$ cat src/rtl/usb_reg_responder.sv
// usb_reg_responder: responder for the SAM3U parallel external bus.
// Synchronises the bus pins, detects read/write strobe edges, issues
// single-cycle register-bus requests with a per-address byte counter,
// and returns read data with an explicit output enable for the pad tristate.
//
// state       | meaning
// ------------+------------------------------------------------------------
// ST_IDLE     | waiting for a write or read start edge
// ST_WRITE    | write accepted, waiting for wrn/cen to return high
// ST_RD_WAIT  | read issued, counting down to the reg_datai capture edge
// ST_RD_DRIVE | read data captured and driven until rdn/cen return high
module usb_reg_responder #(
  parameter int pBYTECNT_SIZE = 7,
  parameter int pRD_LATENCY   = 2
) (
  input  logic                     clk_usb,
  input  logic                     reset_n,
  input  logic [7:0]               usb_addr,
  input  logic [7:0]               usb_din,
  input  logic                     usb_rdn,
  input  logic                     usb_wrn,
  input  logic                     usb_cen,
  output logic [7:0]               usb_dout,
  output logic                     usb_isout,
  output logic [7:0]               reg_address,
  output logic [pBYTECNT_SIZE-1:0] reg_bytecnt,
  output logic [7:0]               reg_datao,
  input  logic [7:0]               reg_datai,
  output logic                     reg_write,
  output logic                     reg_read,
  output logic                     err_both
);

  typedef enum logic [1:0] {
    ST_IDLE     = 2'd0,
    ST_WRITE    = 2'd1,
    ST_RD_WAIT  = 2'd2,
    ST_RD_DRIVE = 2'd3
  } state_t;

  // Down-counter reload: terminal count (0) is reached on the capture edge.
  localparam logic [1:0] LP_LAT_LOAD = 2'(pRD_LATENCY - 1);

  state_t     r_state;
  state_t     w_state_nxt;
  logic [7:0] r_s1_addr;
  logic [7:0] r_s1_din;
  logic       r_s1_rdn;
  logic       r_s1_wrn;
  logic       r_s1_cen;
  logic       r_s2_rdn;
  logic       r_s2_wrn;
  logic       r_s1_vld;
  logic       r_s2_vld;
  logic [1:0] r_lat_cnt;
  logic       r_rd_abort;
  logic       r_have_prev;

  logic w_wr_start;
  logic w_rd_start;
  logic w_wr_release;
  logic w_rd_release;
  logic w_lat_tc;
  logic w_acc_wr;
  logic w_acc_rd;
  logic w_capture;
  logic w_same_addr;

  // Two-stage input capture; valid bits keep the reset value of s2 from
  // looking like an idle-high sample, so a strobe held low through reset
  // release never produces a start edge.
  always_ff @(posedge clk_usb) begin
    if (!reset_n) begin
      r_s1_addr <= 8'h00;
      r_s1_din  <= 8'h00;
      r_s1_rdn  <= 1'b1;
      r_s1_wrn  <= 1'b1;
      r_s1_cen  <= 1'b1;
      r_s2_rdn  <= 1'b1;
      r_s2_wrn  <= 1'b1;
      r_s1_vld  <= 1'b0;
      r_s2_vld  <= 1'b0;
    end else begin
      r_s1_addr <= usb_addr;
      r_s1_din  <= usb_din;
      r_s1_rdn  <= usb_rdn;
      r_s1_wrn  <= usb_wrn;
      r_s1_cen  <= usb_cen;
      r_s2_rdn  <= r_s1_rdn;
      r_s2_wrn  <= r_s1_wrn;
      r_s1_vld  <= 1'b1;
      r_s2_vld  <= r_s1_vld;
    end
  end

  assign w_wr_start   = r_s2_vld & ~r_s1_wrn & r_s2_wrn & ~r_s1_cen;
  assign w_rd_start   = r_s2_vld & ~r_s1_rdn & r_s2_rdn & ~r_s1_cen;
  assign w_wr_release = r_s1_wrn | r_s1_cen;
  assign w_rd_release = r_s1_rdn | r_s1_cen;
  assign w_lat_tc     = (r_lat_cnt == 2'd0);
  assign w_same_addr  = r_have_prev & (r_s1_addr == reg_address);
  assign usb_isout    = (r_state == ST_RD_DRIVE);

  // State register.
  always_ff @(posedge clk_usb) begin
    if (!reset_n) r_state <= ST_IDLE;
    else          r_state <= w_state_nxt;
  end

  // Next-state decode; start edges are only honoured in IDLE, write wins a tie.
  always_comb begin
    w_state_nxt = r_state;
    w_acc_wr    = 1'b0;
    w_acc_rd    = 1'b0;
    w_capture   = 1'b0;
    case (r_state)
      ST_IDLE: begin
        if (w_wr_start) begin
          w_state_nxt = ST_WRITE;
          w_acc_wr    = 1'b1;
        end else if (w_rd_start) begin
          w_state_nxt = ST_RD_WAIT;
          w_acc_rd    = 1'b1;
        end
      end
      ST_WRITE: begin
        if (w_wr_release) w_state_nxt = ST_IDLE;
      end
      ST_RD_WAIT: begin
        if (w_lat_tc) begin
          w_capture   = 1'b1;
          // A host that let go early still gets the capture, but no drive.
          w_state_nxt = (r_rd_abort | w_rd_release) ? ST_IDLE : ST_RD_DRIVE;
        end
      end
      ST_RD_DRIVE: begin
        if (w_rd_release) w_state_nxt = ST_IDLE;
      end
      default: w_state_nxt = ST_IDLE;
    endcase
  end

  // Request pulses, latched request fields, byte counter, read capture.
  always_ff @(posedge clk_usb) begin
    if (!reset_n) begin
      reg_write   <= 1'b0;
      reg_read    <= 1'b0;
      reg_address <= 8'h00;
      reg_datao   <= 8'h00;
      reg_bytecnt <= '0;
      usb_dout    <= 8'h00;
      err_both    <= 1'b0;
      r_have_prev <= 1'b0;
      r_lat_cnt   <= 2'd0;
      r_rd_abort  <= 1'b0;
    end else begin
      reg_write <= w_acc_wr;
      reg_read  <= w_acc_rd;
      if (w_acc_wr | w_acc_rd) begin
        reg_address <= r_s1_addr;
        reg_bytecnt <= w_same_addr ? reg_bytecnt + 1'b1 : '0;
        r_have_prev <= 1'b1;
      end
      if (w_acc_wr) reg_datao <= r_s1_din;
      if (w_acc_wr & w_rd_start) err_both <= 1'b1;
      if (w_acc_rd) begin
        r_lat_cnt  <= LP_LAT_LOAD;
        r_rd_abort <= 1'b0;
      end else if (r_state == ST_RD_WAIT) begin
        if (!w_lat_tc) r_lat_cnt <= r_lat_cnt - 2'd1;
        if (w_rd_release) r_rd_abort <= 1'b1;
      end
      if (w_capture) usb_dout <= reg_datai;
    end
  end

endmodule
$ cat config.mk
export PLATFORM = asap7
export DESIGN_NAME = usb_reg_responder
export DESIGN_NICKNAME = d
export VERILOG_FILES = /design/src/rtl/usb_reg_responder.sv
export SDC_FILE = /design/constraint.sdc
export NUM_CORES = 1
export LEC_CHECK = 0
export BUFFER_PORTS_ARGS = -buffer_cell BUFx2_ASAP7_75t_R
export CAP_MARGIN = 20
export CELL_PAD_IN_SITES_DETAIL_PLACEMENT = 0
export CELL_PAD_IN_SITES_GLOBAL_PLACEMENT = 1
export CORE_AREA = 1 1 11.2 9.4
export CORNER = BC
export CTS_CLUSTER_DIAMETER = 25
export CTS_CLUSTER_SIZE = 10
export DETAILED_ROUTE_END_ITERATION = 7
export DIE_AREA = 0 0 12.2 10.4
export HOLD_SLACK_MARGIN = 12.0
export PLACE_DENSITY = 0.94
export SLEW_MARGIN = 40
export SYNTH_ARGS = -nofsm -noshare
export SYNTH_HDL_FRONTEND = slang
export SYNTH_SLANG_ARGS = --single-unit
$ cat constraint.sdc
# times in ps, capacitances in fF
create_clock -name clk_usb -period 400 [get_ports clk_usb]
set_input_delay 60 -clock clk_usb [delete_from_list [all_inputs] [get_ports clk_usb]]
set_output_delay 60 -clock clk_usb [all_outputs]
set_load 2 [all_outputs]
==> results.md, run 1 <==
* Vias in the first global route at 2,305
* CTS Hold Bufs at 0
* CP Launch Type: flop
* Critical path class: reg2reg
* CTS tree: done
* Run status: finished, final reports clean
* Commonest non-fill, non-tap cell in the layout: BUFx2
* Top FF cell, synth: DFFHQNx1
* Initial DRT Pass Iterations at 2
* Tmin final at 252 ps
* Leak at 27.8 nW
* Clk_skew at 4.15 ps
* H-tree Lvls at 3
* Peak supply drop at 2430 uV
* Synthesized-area fraction occupied by adder cells at 0%
* IO Port Bufs at 63
* GP Congestion at 0.535
* Hold Path Class: in2reg
* Combinational family with the most area after synthesis: simple AND/OR/NAND/NOR gates
* CP max FO at 27
* FF-to-FF setup slack at 148 ps
* RSZ-0062 raised after global routing: no
* Die ar. at 127 um2
* Clock Tree Buf Depth at 2
* Final period util at 62.9%
* 1st-iter DRT viols at 53
* XOR/XNOR Fraction of Synth Area at 3.09%
* CP max-delay cell: AO21x1
* Delay-heaviest family, CP: compound AO/OA/AOI/OAI gates
* Clk root buf: BUFx2
* Yosys cell types at 29
* Setup TNS at 0 ps
* Syn. warnings at 1
* Layout cell share with drive strength beyond 1 at 47.0%
* Die width at 12.2 um
* Total core area at 82.2 um2
* Drt drc at 0
* Async SR Flop Fraction at 0%
* Vias/cell at 5.87
* Synth-to-layout area growth at 18.5%
* Register bit total from synthesis at 63
* Largest net degree at the start of global routing at 55
* WP data required at 437 ps
* Starting Density at 44.1%
* Total gr overflow at 0
* Average size of a mapped cell at 0.138 um2
* Slew Limit Fails at 0
* # Max-Cap Violations at 0
* Clk slew on worst S/H paths at 24 ps
* # diodes at 0
* Maximum clock frequency at 3970 MHz
* Critical Path Max Stage Delay at 78 ps
* Via Count at 2,291
* Post-layout nets at 354
* Routed WL per cell at 1.48 um
* Total CTS buffers at 9
* Final setup viols at 0
* Slew headroom at 46.4%
* Number of gates resized after cts at 0
* Worst r2r src: r_s1_cen$_SDFF_PN1_
* Seq/Total Area, Yosys at 50.6%
* Die H at 10.4 um
* CP Launch Point: r_s1_cen$_SDFF_PN1_
* Antenna violation net count after detailed routing at 0
* Clock sinks at 63
* GRT Overall Usage at 5.80%
* Pwr dens at 10,500 mW/mm2
* Arrival time of the worst setup path at 288 ps
* Hold Fails Final Rpt at 0
* Worst-Margin Slew at 171 ps
* # IOs at 64
* Fill cells at 418
* Worst path cell trace: NAND2x1, OR3x1, AO21x1, AND2x2, OA211x2
* Compound-Gate Fraction of Synth Area at 15.8%
* First-pass GRT wire length at 967 um
* Synth Cell Area at 36.3 um2
* DPL Wire Length at 423 um
* Num rows at 30
* Synthesized netlist cell count at 263
* Setup Fix Bufs, Post-CTS at 0
* Syn_nets at 292
* Worst setup EP type: flop
* Commonest cells after routing, fill and taps aside: 73 x BUFx2, 63 x DFFHQNx1, 49 x INVx1, 30 x NAND2x1, 30 x OA211x2
* Worst skew pair latency at 45 ps
* HP Start: usb_din[4]
* Post-synthesis simple-gate area fraction at 21.1%
* DRT Wirelength at 576 um
* Buf/Inv on CP at 0
* Core Util, Final at 52.3%
## where the power goes
group          leakage (nW)  internal (mW)  switching (mW)
combinational          16.4         0.0190          0.0151
clock                  1.20         0.0856          0.0831
sequential             10.1          0.242         0.00590
total                  27.8          0.347           0.104
## stage by stage
stage               power [mW]  cell area [um2]  instances  hold slack [ps]  setup WS [ps]
global placement         0.291             41.4        374             33.0            154
CTS                      0.453             43.0        390             23.0            151
finish                   0.451             43.0        390             24.4            148
detailed placement       0.292             41.4        374             33.7            150
global route             0.464             43.0        390             20.8            142
floorplan                0.282             36.3        263             32.8            214
## state kept, by name, indices dropped and copies added (netlist names)
signal,cells
err_both,1
r_have_prev,1
r_lat_cnt,2
r_rd_abort,1
r_s1_addr,8
r_s1_cen,1
r_s1_din,8
r_s1_rdn,1
r_s1_vld,1
r_s1_wrn,1
r_s2_rdn,1
r_s2_vld,1
r_s2_wrn,1
r_state,2
reg_address,8
reg_bytecnt,7
reg_datao,8
reg_read,1
reg_write,1
usb_dout,8
## layout make-up
class	count	area (um2)	share of cell area (%)
multi-input cells	139	14.5	33.8
well taps	60	1.75	4.07
clock inverters	1	0.0729	0.170
clock buffers	15	1.55	3.60
repair buffers	63	4.59	10.7
flip-flops and latches	63	18.4	42.7
inverters	49	2.14	4.99
## logic make-up (layout without fill, tap and decap cells)
logic type / count (synthesis) / in the layout
XOR/XNOR: 7 / 7
AND/OR/NAND/NOR: 84 / 84
flip-flops: 63 / 63
AO/OA/AOI/OAI: 48 / 48
buffers and inverters: 61 / 128
## cells in the mapped netlist, types with 2 or more instances
cell / number / share of area, %
AND2x2: 21 / 5.1
AND3x1: 3 / 0.72
AND4x1: 2 / 0.56
AND4x2: 3 / 0.96
AND5x1: 2 / 0.64
AO21x1: 3 / 0.72
BUFx2: 6 / 1.2
BUFx3: 3 / 0.72
BUFx6f: 2 / 0.80
DFFHQNx1: 63 / 51
INVx1: 49 / 5.9
NAND2x1: 30 / 7.2
NOR2x1: 4 / 0.96
OA211x2: 30 / 9.6
OA21x2: 4 / 1.1
OAI21x1: 6 / 1.9
OR2x2: 7 / 1.7
OR3x1: 6 / 1.4
OR4x1: 3 / 0.84
XNOR2x2: 7 / 3.1
## path summary, 6_finish.rpt
check | to | cells after the start
setup / recovery | reg_bytecnt[1]$_SDFFE_PN0P_ | 5
hold / removal | r_s1_din[4]$_SDFF_PN0_ | 2
setup reg to reg | reg_bytecnt[1]$_SDFFE_PN0P_ | 5
hold reg to reg | r_s2_vld$_SDFF_PN0_ | 1
## routing by layer
metal	track usage, %	vias up	wire length, um
M1	-	974	-
M2	13.1	1167	252
M3	9.93	106	241
M4	2.57	44	47
M5	3.25	0	35
M6	0	0	0
M7	0	-	0
## worst reg2reg max path, delay by kind of cell (launching register included)
kind	cells	stage delay [ps]
and+or+nand+nor	3	90
DFF	1	53
AOI/OAI and AO/OA	2	101
No activity file was read; power rests on OpenSTA's default activity.
==> run 2: changes to the inputs <==
CORE_AREA = 1 1 12.1 10.1   (was 1 1 11.2 9.4)
DIE_AREA = 0 0 13.1 11.1   (was 0 0 12.2 10.4)
PLACE_DENSITY = 0.86   (was 0.94)
clock period = 230 ps   (was 400 ps; I/O delays follow)
==> run 2 against run 1 <==
  * Maximum frequency rose by 27%
  * Non-clock buffer count rose by 45
  * Count of clock-buffer cells in the layout fell by 1
  * Worst setup slack got worse by 120 ps
  * Final cell count rose by 13%
  * Combinational power rose by 120%
  * Critical path depth fell by 1
  * Power rose by 110%
  * Sequential power rose by 75%
  * Hold slack got worse by 10 ps
  * First-iteration DRC count fell by 7.5%
  * Design area rose by 10%
==> results.md, run 2 (synthesized netlist as in run 1, its figures left out) <==
* Worst setup EP type: flop (unchanged)
* Pwr dens at 19,700 mW/mm2 (was 10,500 mW/mm2)
* RSZ-0062 raised after global routing: no (unchanged)
* Worst r2r src: r_state[0]$_SDFFE_PN0P_ (was r_s1_cen$_SDFF_PN1_)
* Peak supply drop at 4490 uV (was 2430 uV)
* Hold_ws at 14.1 ps (was 24.4 ps)
* Drt drc at 0 (unchanged)
* Final period util at 86.1% (was 62.9%)
* Commonest non-fill, non-tap cell in the layout: BUFx2 (unchanged)
* Maximum clock frequency at 5050 MHz (was 3970 MHz)
* Core Util, Final at 48.0% (was 52.3%)
* Post-layout nets at 399 (was 354)
* Switch Pwr at 0.202 mW (was 0.104 mW)
* GP Congestion at 0.512 (was 0.535)
* Gate power share at 8.1% (was 7.6%)
* H-tree Lvls at 3 (unchanged)
* Power Total at 0.933 mW (was 0.451 mW)
* Leak at 30.9 nW (was 27.8 nW)
* Vias in the first global route at 2,529 (was 2,305)
* Sw Ratio at 21.7% (was 23.1%)
* Run status: finished, final reports clean (unchanged)
* Clk root buf: BUFx4 (was BUFx2)
* WP data required at 267 ps (was 437 ps)
* Clk_skew at 3.43 ps (was 4.15 ps)
* # IOs at 64 (unchanged)
* Routed WL per cell at 1.44 um (was 1.48 um)
* Clock power frac at 45.4% (was 37.4%)
* Hold Fails Final Rpt at 0 (unchanged)
* Total CTS buffers at 9 (unchanged)
* Clock Tree Buf Depth at 2 (unchanged)
* Total gr overflow at 0 (unchanged)
* # Max-Cap Violations at 0 (unchanged)
* DRT Wirelength at 635 um (was 576 um)
* Cell-internal power at 0.731 mW (was 0.347 mW)
* First-pass GRT wire length at 1.06 mm (was 967 um)
* Clock sinks at 63 (unchanged)
* Clk slew on worst S/H paths at 16 ps (was 24 ps)
* Die H at 11.1 um (was 10.4 um)
* Die ar. at 145 um2 (was 127 um2)
* Number of gates resized after cts at 0 (unchanged)
* Largest net degree at the start of global routing at 54 (was 55)
* HP Start: usb_rdn (was usb_din[4])
* Arrival time of the worst setup path at 235 ps (was 288 ps)
* Num rows at 33 (was 30)
* Pre-CTS setup slack at 31.2 ps (was 150 ps)
* Layout cell share with drive strength beyond 1 at 53.3% (was 47.0%)
* Tmin final at 198 ps (was 252 ps)
* Slew Limit Fails at 0 (unchanged)
* GRT Overall Usage at 5.67% (was 5.80%)
* Commonest cells after routing, fill and taps aside: 106 x BUFx2, 63 x DFFHQNx1, 49 x INVx1, 30 x NAND2x1, 30 x OA211x2 (was 73 x BUFx2, 63 x DFFHQNx1, 49 x INVx1, 30 x NAND2x1, 30 x OA211x2)
* # diodes at 0 (unchanged)
* Synth-to-layout area growth at 30.4% (was 18.5%)
* 1st-iter DRT viols at 49 (was 53)
* IO Port Bufs at 63 (unchanged)
* Setup TNS at 0 ps (unchanged)
* Total core area at 98.6 um2 (was 82.2 um2)
* Setup Fix Bufs, Post-CTS at 0 (unchanged)
* Via Count at 2,487 (was 2,291)
* Starting Density at 36.8% (was 44.1%)
* Initial DRT Pass Iterations at 3 (was 2)
* Antenna violation net count after detailed routing at 0 (unchanged)
* Slew headroom at 68.0% (was 46.4%)
* CP max FO at 16 (was 27)
* CTS tree: done (unchanged)
* Worst-Margin Slew at 102 ps (was 171 ps)
* CTS Hold Bufs at 43 (was 0)
* Worst skew pair latency at 47 ps (was 45 ps)
* Vias/cell at 5.64 (was 5.87)
* CP Launch Point: r_state[0]$_SDFFE_PN0P_ (was r_s1_cen$_SDFF_PN1_)
* DPL Wire Length at 435 um (was 423 um)
* Setup WS post-layout at 32.0 ps (was 148 ps)
* Sequential Power Share at 46.4% (was 55.0%)
* Die width at 13.1 um (was 12.2 um)
* Final setup viols at 0 (unchanged)
* Hold Path Class: in2reg (unchanged)
* Critical path class: reg2reg (unchanged)
* CP Launch Type: flop (unchanged)
run 2: critical path, cell delays in order, from the launching register on:
cell and delay, ps:
DFFHQNx1 54, INVx1 26, OR4x1 66, NAND2x1 17
OA211x2 22
run 2: cell type report:
class,count,area (um2)
Timing Repair Buffer,108,7.96
Clock inverter,2,0.146
Inverter,49,2.14
Sequential cell,63,18.4
Fill cell,489,51.3
Multi-Input combinational cell,139,14.5
Tap cell,66,1.92
Clock buffer,14,2.26
run 2: metal layers:
| layer | vias to the layer above | wire length [um] | GRT usage [%] |
|---|---|---|---|
| M6 | 0 | 0 | 0 |
| M7 | - | 0 | 0 |
| M2 | 1269 | 238 | 11.4 |
| M4 | 49 | 52 | 2.72 |
| M1 | 1064 | - | - |
| M3 | 105 | 302 | 10.5 |
| M5 | 0 | 41 | 3.37 |
run 2: final timing paths:
| check | slack, ps | to | cells past startpoint |
|---|---|---|---|
| worst max register to register | 32 | usb_dout[2]$_SDFFE_PN0P_ | 4 |
| worst min-delay path | 14 | r_s1_rdn$_SDFF_PN1_ | 3 |
| worst max-delay path | 32 | usb_dout[2]$_SDFFE_PN0P_ | 4 |
| worst min register to register | 31 | r_s2_vld$_SDFF_PN0_ | 1 |
run 2: power groups by stage:
stage	registers (mW)	clock network (mW)	logic, mW
2_1_floorplan	0.446	0	0.0449
3_3_place_gp	0.447	0	0.0595
3_5_place_dp	0.448	0	0.0601
4_1_cts	0.433	0.427	0.0760
5_1_grt	0.433	0.440	0.0796
6_report	0.433	0.424	0.0760
run 2: per-stage QoR:
stage	instances	cell area [um2]
2_1_floorplan	263	36.3
3_3_place_gp	382	41.8
3_5_place_dp	382	41.8
4_1_cts	441	47.3
5_1_grt	441	47.3
6_report	441	47.3
==> run 3: changes to the inputs <==
CORE_AREA = 1 1 12.4 9.8   (was 1 1 12.1 10.1)
DIE_AREA = 0 0 13.4 10.8   (was 0 0 13.1 11.1)
==> run 3 against run 2 <==
  * Clock power is 3% higher
  * Sequential power about the same
  * Sequential cell count unchanged
  * Worst setup slack lost 22 ps
  * Utilization up 0.65 points
  * Combinational power grew 6.2%
  * Design area up 0.68%
  * Count of clock-buffer cells in the layout is 1 lower
  * First-iteration DRC count grew 8.2%
  * Via count hardly changed
  * Non-clock buffer count up 4
  * Global-route usage hardly changed
  * Critical endpoint is now reg_address[1]$_SDFFE_PN0P_
==> results.md, run 3 (synthesized netlist as in run 1, its figures left out) <==
* Run status: finished, final reports clean (unchanged)
* Worst skew pair latency at 45 ps (was 47 ps)
* Area of the multi-input gates at 14.5 um2 (unchanged)
* Worst setup EP type: flop (unchanged)
* Fill cells at 489 (unchanged)
* Pwr dens at 19,900 mW/mm2 (was 19,700 mW/mm2)
* Clk root buf: BUFx4 (unchanged)
* Die width at 13.4 um (was 13.1 um)
* Storage element area at 18.4 um2 (unchanged)
* Final period util at 95.6% (was 86.1%)
* Vias in the first global route at 2,485 (was 2,529)
* Arrival time of the worst setup path at 258 ps (was 235 ps)
* IO Port Bufs at 63 (unchanged)
* Die H at 10.8 um (was 11.1 um)
* 1st-iter DRT viols at 53 (was 49)
* CP max-delay cell: DFFHQNx1 (was OR4x1)
* Die ar. at 145 um2 (about the same)
* DRT Wirelength at 611 um (was 635 um)
* Worst-Margin Slew at 94.4 ps (was 102 ps)
* Post-layout nets at 403 (was 399)
* Starting Density at 37.0% (was 36.8%)
* Routed WL per cell at 1.38 um (was 1.44 um)
* Total core area at 98.0 um2 (was 98.6 um2)
* Initial DRT Pass Iterations at 3 (unchanged)
* Setup Fix Bufs, Post-CTS at 0 (unchanged)
* Largest net degree at the start of global routing at 54 (unchanged)
* Clk_skew at 2.49 ps (was 3.43 ps)
* GP Congestion at 0.518 (was 0.512)
* WP data required at 268 ps (was 267 ps)
* Final setup viols at 0 (unchanged)
* Number of gates resized after cts at 0 (unchanged)
* CP Launch Type: flop (unchanged)
* Clock Tree Buf Depth at 2 (unchanged)
* Critical Path Max Stage Delay at 52 ps (was 66 ps)
* Total gr overflow at 0 (unchanged)
* Maximum clock frequency at 4550 MHz (was 5050 MHz)
* CTS Hold Bufs at 43 (unchanged)
* Total CTS buffers at 9 (unchanged)
* Setup TNS at 0 ps (unchanged)
* Commonest cells after routing, fill and taps aside: 106 x BUFx2, 63 x DFFHQNx1, 49 x INVx1, 30 x NAND2x1, 30 x OA211x2 (unchanged)
* Hold_ws at 14.8 ps (was 14.1 ps)
* Num rows at 32 (was 33)
* # diodes at 0 (unchanged)
* Critical path class: reg2reg (unchanged)
* Tmin final at 220 ps (was 198 ps)
* Via Count at 2,488 (was 2,487)
* # Max-Cap Violations at 0 (unchanged)
* DPL Wire Length at 434 um (was 435 um)
* Vias/cell at 5.63 (was 5.64)
* Slew Limit Fails at 0 (unchanged)
* First-pass GRT wire length at 1.04 mm (was 1.06 mm)
* Layout cell share with drive strength beyond 1 at 53.7% (was 53.3%)
* Synth-to-layout area growth at 31.3% (was 30.4%)
* Clock sinks at 63 (unchanged)
* Slew headroom at 70.5% (was 68.0%)
* Clk slew on worst S/H paths at 16 ps (about the same)
* Peak supply drop at 4580 uV (was 4490 uV)
* Most used cell, CP: NAND2x1
* H-tree Lvls at 3 (unchanged)
* GRT Overall Usage at 5.67% (about the same)
* Drt drc at 0 (unchanged)
* Worst path cell trace: NAND2x1, OR3x1, AO21x1, BUFx3, NAND2x1, OA211x2 (was INVx1, OR4x1, NAND2x1, OA211x2)
* # IOs at 64 (unchanged)
* RSZ-0062 raised after global routing: no (unchanged)
* Commonest non-fill, non-tap cell in the layout: BUFx2 (unchanged)
* Hold Path Class: in2reg (unchanged)
* Hold Fails Final Rpt at 0 (unchanged)
* Leak at 31.3 nW (was 30.9 nW)
* CP max FO at 17 (was 16)
* CTS tree: done (unchanged)
* Antenna violation net count after detailed routing at 0 (unchanged)
run 3: area by class of cell:
cell class | instances | share of cell area [%]
timing repair buffer | 112 | 17.3
tap | 64 | 3.92
clock inverter | 2 | 0.306
clock buffer | 13 | 4.93
multi-input combinational | 139 | 30.5
sequential | 63 | 38.6
inverter | 49 | 4.50
run 3: worst max-delay path: cells and delay by family, from the launching register on:
kind | cells | cell delay, ps
compound gates | 2 | 60
simple gates | 3 | 56
flops | 1 | 52
buf+inv | 1 | 36
run 3: worst paths after layout:
kind / slack (ps) / from / cells past startpoint / to
max reg2reg: 10 / r_s1_cen$_SDFF_PN1_ / 6 / reg_address[1]$_SDFFE_PN0P_
min: 15 / usb_rdn / 3 / r_s1_rdn$_SDFF_PN1_
max: 10 / r_s1_cen$_SDFF_PN1_ / 6 / reg_address[1]$_SDFFE_PN0P_
min reg2reg: 32 / r_s1_vld$_DFF_P_ / 1 / r_s2_vld$_SDFF_PN0_
run 3: metrics by stage:
stage               instances  worst slack [ps]  utilization, %  power [mW]  instance area [um2]
floorplan                 263              44.1               -       0.491                 36.3
global placement          384              15.3            42.9       0.510                 42.0
detailed placement        384              10.2            42.9       0.511                 42.0
CTS                       442              14.1            48.6       0.955                 47.6
global route              442              4.46            48.6       0.970                 47.6
finish                    442              10.1            48.6       0.950                 47.6
run 3: report_power, final:
group	internal (mW)	leakage (nW)	switching (mW)
registers	0.423	10.1	0.00833
clock network	0.281	2.24	0.157
logic	0.0481	18.9	0.0326
run 3: metal layers:
metal / vias to the layer above / routed length, um / global-route usage, %
M7: - / 0 / 0
M6: 0 / 0 / 0
M5: 0 / 41 / 2.44
M4: 46 / 55 / 3.45
M3: 117 / 275 / 10.8
M2: 1254 / 238 / 11.3
M1: 1071 / - / -
